**src/rtl/comb_y2_checker_pkg.sv**
```systemverilog
`default_nettype none
// ============================================================================
//  Module      : comb_y2_checker_pkg
//  Description : Shared definitions for the comb_Y2 response checker:
//                FSM state encodings and default parameter values.
//  Revision    : 1.0 - initial release
// ============================================================================
package comb_y2_checker_pkg;

  // Default parameter values for the checker and its idle timer
  localparam int unsigned c_n_in_default    = 4;
  localparam int unsigned c_cnt_w_default   = 8;
  localparam int unsigned c_timeout_default = 64;

  // Checker FSM states; encodings are fixed so external tooling can decode them
  typedef enum logic [1:0] {
    S_IDLE = 2'd0,
    S_RUN  = 2'd1,
    S_DONE = 2'd2
  } state_t;

endpackage : comb_y2_checker_pkg
`default_nettype wire

```
**src/rtl/comb_chk_timer.sv**
```systemverilog
`default_nettype none
// ============================================================================
//  Module      : comb_chk_timer
//  Description : Idle-cycle counter for the checker. Counts enabled cycles,
//                clears on request and flags expiry on the enabled cycle in
//                which the count has reached TIMEOUT-1. A clear in the same
//                cycle suppresses expiry.
//  Revision    : 1.0 - initial release
// ============================================================================
module comb_chk_timer
  import comb_y2_checker_pkg::*;
#(
  parameter int unsigned TIMEOUT = c_timeout_default
) (
  input  logic clk,
  input  logic rst_n,
  input  logic clr,
  input  logic en,
  output logic expire
);

  localparam int unsigned c_w = (TIMEOUT > 2) ? $clog2(TIMEOUT) : 1;

  logic [c_w-1:0] r_cnt;
  logic           w_at_limit;

  assign w_at_limit = (r_cnt == c_w'(TIMEOUT - 1));
  assign expire     = en && !clr && w_at_limit;

  // Idle counter: clear wins over count, counts only while enabled
  always_ff @(posedge clk or negedge rst_n) begin
    if (!rst_n) begin
      r_cnt <= '0;
    end else if (clr) begin
      r_cnt <= '0;
    end else if (en && !w_at_limit) begin
      r_cnt <= r_cnt + c_w'(1);
    end
  end

endmodule : comb_chk_timer
`default_nettype wire

```
**config.mk**
```make
export PLATFORM = ihp-sg13g2
export DESIGN_NAME = comb_chk_timer
export DESIGN_NICKNAME = d
export VERILOG_FILES = /design/src/rtl/comb_y2_checker_pkg.sv /design/src/rtl/comb_chk_timer.sv
export SDC_FILE = /design/constraint.sdc
export NUM_CORES = 1
export LEC_CHECK = 0
export BUFFER_PORTS_ARGS = -buffer_cell sg13g2_buf_2
export CAP_MARGIN = 20
export CORE_AREA = 20 20 83 86
export CTS_BUF_LIST = sg13g2_buf_2
export CTS_CLUSTER_DIAMETER = 100
export CTS_CLUSTER_SIZE = 6
export DETAILED_ROUTE_END_ITERATION = 10
export DIE_AREA = 0 0 103 106
export SLEW_MARGIN = 20
export SYNTH_ARGS = -nofsm -noshare
export SYNTH_HDL_FRONTEND = slang
export SYNTH_SLANG_ARGS = --single-unit
```
**constraint.sdc**
```tcl
create_clock -name clk -period 0.8 [get_ports clk]
set_input_delay 0.04 -clock clk [delete_from_list [all_inputs] [get_ports clk]]
set_output_delay 0.04 -clock clk [all_outputs]
set_load 0.03 [all_outputs]
```
# == Word level (Yosys, flattened, before mapping) ==
# Index checks and enable logic that the tools add are counted.
# op_classes
eq_ne,1
n_addsub,1
reduce_logical,6
n_mux,2
# op_table
operator,n
2-to-1 mux 6 bit,2
"adder 6 x 1 -> 6 bit, second input constant",1
"equality test 6 bit, second input constant",1
logical AND 1 bit,3
logical NOT 1 bit,2
nonzero test 2 bit,1
# totals
out_inout_bits,1
wordCells,11
register_bits,6
inputBits,4

# == Longest topological paths before layout ==
# Gate-level depths: netlist of the first run.
# depth
word_depth,5
depth_mapped,3
depth_no_buf,3

# == Least setup slack after synthesis of the first run ==
# No wires, ideal clock.
# synth_path
path_kind,register -> output
startpoint,reg r_cnt[2]
endpoint,out expire
setup_slack_ps,9
stages_incl_launch_ff,4
t_arrival_ps,751
path_buffers,0
required_ps,760
cell_sequence,dfrbpq_1 -> and4_1 -> inv_1 -> nor3_1
# synth_via
elab_chain_cells,2
# synth_rtl
element,line_no,text
"start, declared",comb_chk_timer.sv:24,logic [c_w-1:0] r_cnt;
"start signal, assigned",comb_chk_timer.sv:37,r_cnt <= r_cnt + c_w'(1);
equality test 6 bit,comb_chk_timer.sv:27,assign w_at_limit = (r_cnt == c_w'(TIMEOUT - 1));
logical AND 1 bit,comb_chk_timer.sv:28,assign expire = en && !clr && w_at_limit;
"end, declared",comb_chk_timer.sv:19,output logic expire
# Every way passes these cells.

# == Final worst setup path of the first run ==
# layout_path
startpoint,reg r_cnt[5]
endpoint,out expire
# The elaborated chain is that of the path after synthesis.

==> results of run 1 <==
-- power breakdown --
group	total, mW	internal, mW	switching [mW]
sequential	0.421	0.416	0.00528
clock	0.140	0.0735	0.0667
combinational	0.0246	0.00923	0.0154
-- synthesized netlist by cell type --
cell / n
a21oi_1: 6
and2_1: 1
and4_1: 2
and4_2: 1
dfrbpq_1: 6
inv_1: 3
nand2_1: 1
nand3_1: 2
nor2_1: 2
nor3_1: 4
o21ai_1: 2
or2_1: 1
-- cells by family (layout without fill, tap and decap cells) --
group | after synthesis | after routing | share of synthesized area [%]
and+or+nand+nor | 14 | 14 | 26.74
AOI/OAI and AO/OA | 8 | 8 | 13.89
DFF | 6 | 6 | 56.25
buffers and inverters | 3 | 15 | 3.125
-- worst max-delay path by stage --
stage	start	endpoint	slack (ns)
floorplan	r_cnt[2]	expire	0.009
global placement	r_cnt[0]	r_cnt[4]	0.06
detailed placement	r_cnt[2]	expire	0.05
CTS	r_cnt[5]	expire	0.003
global route	r_cnt[3]	expire	-0.07
finish	r_cnt[5]	expire	-0.01
-- area by class of cell --
type                       count  area, sq um
timing repair buffer           9        88.91
clock buffer                   3        27.22
multi-input combinational     22        237.7
inverter                       3        18.14
sequential                     6        299.4
fill                         284         3103
-- layer usage --
metal / track usage (%) / wire length [um] / up-vias
Metal2: 3.402 / 542 / 119
Metal3: 2.765 / 440 / 6
Metal1: - / - / 141
Metal5: 0 / 0 / -
Metal4: 0 / 26 / 0
-- metrics by stage --
step | TNS [ns] | util (%) | power (mW)
after floorplan | 0 | - | 0.4292
after global placement | 0 | 15.00 | 0.4436
after detailed placement | 0 | 15.00 | 0.4435
after CTS | 0 | 16.78 | 0.5825
after global routing | -0.1647 | 17.79 | 0.6120
final | -0.009836 | 17.79 | 0.5865
-- timing repair --
| action | 4_1_cts | 5_1_grt |
|---|---|---|
| resized for setup | 4 | 6 |
| pin swaps | 3 | 3 |
| endpoints found under the setup margin | 1 | 5 |
| setup buffers | 2 | 2 |
==> results.cfg, run 1 <==
[critical_path]
cpPeakStageDelay_ns = 0.19
required_ns = 0.76
r2r_cells = 4
arrival_ns = 0.77
cp-start-kind = flop
timing.rr.start = r_cnt[1]
cp_cell_sequence = and4_1 -> inv_2 -> nor3_2 -> buf_8
cp.depth = 4
path_buf_inv = 2
critPathMaxFanout = 2
r2r_slack_ns = 0.01
critPathSlowestCell = dfrbpq_1
crit_type = reg -> out
crit_family = simple AND/OR/NAND/NOR gates
regToRegEndpoint = r_cnt[2]
crit_path_end_kind = output port

[power_and_ir_drop]
leakage_nw = 194.1
power_density_nw_per_um2 = 873.7
ir_drop_mv = 2.900

[sta]
fmax_mhz = 1235
drv_slew = 0
tightest_slew_ns = 0.1329
fin_crit_ns = 0.8098
fin_skew_ns = 0.002842
final.setup.worst_slack_ns = -0.009836
rsz0062_at_grt = true
hold_viol_final = 0
period_share_pct = 101.2
relSlewSlack_pct = 94.70
holdWs_ns = 0.08426
drv_fanout = 0
setup_violations = 1

[worst_hold_path]
min_from = clr
hold_depth = 2
hold_end = r_cnt[5]
hold_path_class = in -> reg

[placed_design]
dp.cells = 36
dp_hpwl_um = 675.4
place_area_sq_um = 566.1
gp_congestion = 0.4731
pre_cts_slack_ns = 0.04965
portBuffers = 4

[finish]
stdcell_area_sq_um = 671.3
top_regs = r_cnt: 6 flops
antenna_cells = 0
drive_above_1_share_pct = 39.53
final_common_cell = buf_2
final-instance-count-excl-fill = 43
fin_nets = 49
area_growth_pct = 28.47
top_register = r_cnt
largest_reg_flops = 6
final_cell_mix = buf_2 (7), a21oi_1 (6), buf_1 (4)

[detailed_routing]
drc = 0
viasPerCell = 6.186
vias = 266
drt_iter0_drc = 17
drtPass1Iterations = 4
finalWirelength_um = 1009
wl_per_cell_um = 23.47
postRouteAntennaNets = 0

[outcome]
status = finished, violations left
violations = setup timing

[yosys]
syn_inst = 31
synth_area_leaders = dfrbpq_1 (56%), a21oi_1 (10%), nor3_1 (6.9%)
synth_area_leader_cell = dfrbpq_1
synth_nets = 35
ys_ff_latch = 6
ys_warn_count = 1
avgSynthCellArea_sq_um = 16.86
syn_area_sq_um = 522.5
synth_top_area_share_pct = 56.25
ys_types = 12
synth-seq-area-share_pct = 56.25

[die]
fp.dieH_um = 106
nWellTaps = 0
core-area_sq_um = 3774
ios = 5
rows = 16
initial_core_util_pct = 13.85
fp.dieW_um = 103
dieArea_sq_um = 10920

[grt]
track_usage_pct = 1.522
antenna_found_initial = 0
grt_pass1_vias = 280
grt-ovfl-total = 0
grt_max_degree = 8
grt_pass1_wl_um = 1648

[clocking]
cts_max_level = 1
ctsHoldBuffers = 0
cts_tree = built
clk_pin_slew_worst_paths_ns = 0.04
cts_sinks = 6
cts_root_buf = buf_2
numCtsBuffers = 3
clk_path_buf_depth = 2
clk_latency_ns = 0.15

[job]
drv_cap = 0
Note: power is estimated with default switching activity, not from simulation.
==> run 2, diff against run 1 <==
--- a/config.mk
+++ b/config.mk
@@ -17,3 +17,4 @@
 export SYNTH_ARGS = -nofsm -noshare
 export SYNTH_HDL_FRONTEND = slang
 export SYNTH_SLANG_ARGS = --single-unit
+export TNS_END_PERCENT = 5
==> run 2 against run 1 <==
Compared with the run above: the run still ends with setup timing unresolved; global-route usage unchanged; design area did not move; hold slack is the same; die area unchanged; sequential share of layout area is the same; clock power hardly changed; count of clock-buffer cells in the layout did not move; final cell count did not move; critical path type unchanged; core utilization unchanged; maximum frequency did not move; flip-flop and latch count unchanged; total power is the same.
==> results.cfg, run 2 (same netlist as run 1, synthesis figures left out) <==
[outcome]
status = finished, violations left
violations = setup timing

[detailed_routing]
wl_per_cell_um = 23.47
drc = 0
viasPerCell = 6.186
finalWirelength_um = 1009
drtPass1Iterations = 4
postRouteAntennaNets = 0
vias = 266
drt_iter0_drc = 17

[critical_path]
required_ns = 0.76
timing.rr.start = r_cnt[1]
r2r_cells = 4
cp-start-kind = flop
arrival_ns = 0.77
crit_path_end_kind = output port
crit_type = reg -> out
regToRegEndpoint = r_cnt[2]
critPathMaxFanout = 2
r2r_slack_ns = 0.01

[clocking]
cts_sinks = 6
numCtsBuffers = 3
cts_root_buf = buf_2
clk_pin_slew_worst_paths_ns = 0.04
cts_max_level = 1
clk_path_buf_depth = 2
clk_latency_ns = 0.15
cts_tree = built

[die]
initial_core_util_pct = 13.85
rows = 16
nWellTaps = 0
fp.dieH_um = 106
ios = 5
fp.dieW_um = 103
dieArea_sq_um = 10920
core-area_sq_um = 3774

[grt]
grt_max_degree = 8
grt_use_metal3_pct = 2.765
grt_pass1_wl_um = 1648
use_metal4_pct = 0
busiest_layer = Metal2
antenna_found_initial = 0
grt_pass1_vias = 280
gr-usage-metal2_pct = 3.402
track_usage_pct = 1.522
grt-ovfl-total = 0

[sta]
drv_fanout = 0
rsz0062_at_grt = true
fmax_mhz = 1235
final.setup.worst_slack_ns = -0.009836
setup_violations = 1
fin_crit_ns = 0.8098
drv_slew = 0
period_share_pct = 101.2
relSlewSlack_pct = 94.70
tightest_slew_ns = 0.1329
fin_skew_ns = 0.002842
holdWs_ns = 0.08426
hold_viol_final = 0

[power_and_ir_drop]
p_sw_share_pct = 14.91
p_seq_share_pct = 71.8
p_int_mw = 0.4989
power_density_nw_per_um2 = 873.7
ir_drop_mv = 2.900
power_mw = 0.5865
p_sw_mw = 0.08743
pwr-share-comb_pct = 4.2
clkPwrFrac_pct = 24.0
leakage_nw = 194.1

[finish]
largest_reg_flops = 6
multiInputGateArea_sq_um = 237.7
top_register = r_cnt
drive_above_1_share_pct = 39.53
fin_util_pct = 17.79
fin_nets = 49
fill_cells = 284
area_growth_pct = 28.47
final_common_cell = buf_2
top_regs = r_cnt: 6 flops
final_cell_mix = buf_2 (7), a21oi_1 (6), buf_1 (4)
stdcell_area_sq_um = 671.3
seqCellArea_sq_um = 299.4
antenna_cells = 0

[placed_design]
dp_hpwl_um = 675.4
gp_congestion = 0.4731
portBuffers = 4
place_area_sq_um = 566.1

[worst_hold_path]
hold_end = r_cnt[5]
min_from = clr
hold_depth = 2
hold_path_class = in -> reg

[job]
drv_cap = 0
## run 2: metrics by stage
| stage | TNS, ns | worst slack (ns) | std cells |
|---|---|---|---|
| CTS | 0 | 0.002874 | 41 |
| detailed placement | 0 | 0.04965 | 36 |
| floorplan | 0 | 0.009467 | 31 |
| finish | -0.009836 | -0.009836 | 43 |
| global placement | 0 | 0.06457 | 36 |
| global route | -0.1647 | -0.06958 | 43 |
## run 2: area by class of cell
| type | instances | share of cell area (%) |
|---|---|---|
| repair buffers | 9 | 13.24 |
| clock buffers | 3 | 4.054 |
| flip-flops and latches | 6 | 44.59 |
| multi-input cells | 22 | 35.41 |
| inverters | 3 | 2.703 |
## run 2: worst max path at each step
stage	slack (ns)	start	endpoint	cells past startpoint
floorplan	0.009	r_cnt[2]	expire	3
global placement	0.06	r_cnt[0]	r_cnt[4]	3
detailed placement	0.05	r_cnt[2]	expire	4
CTS	0.003	r_cnt[5]	expire	4
global route	-0.07	r_cnt[3]	expire	4
finish	-0.01	r_cnt[5]	expire	4
## run 2: power groups by stage
stage / combinational, mW / sequential, mW / clock (mW)
floorplan: 0.00661 / 0.423 / 0
global placement: 0.0203 / 0.423 / 0
detailed placement: 0.0200 / 0.424 / 0
CTS: 0.0208 / 0.419 / 0.142
global route: 0.0282 / 0.421 / 0.163
finish: 0.0246 / 0.421 / 0.140
## run 2: layer usage
metal,wire length [um],part of all wire [%]
Metal5,0,0
Metal2,542,54
Metal3,440,44
Metal4,26,2.6
## run 2: worst max-delay path: stages, from the launching register on
cell and delay (ns):
dfrbpq_1 0.19, and4_1 0.19, inv_2 0.04, nor3_2 0.11
buf_8 0.11
## run 2: repair_timing
item	CTS	global route
setup endpoints to repair	1	5
hold buffers	0	0
resized for setup	4	6
setup buffers	2	2
pin swaps	3	3
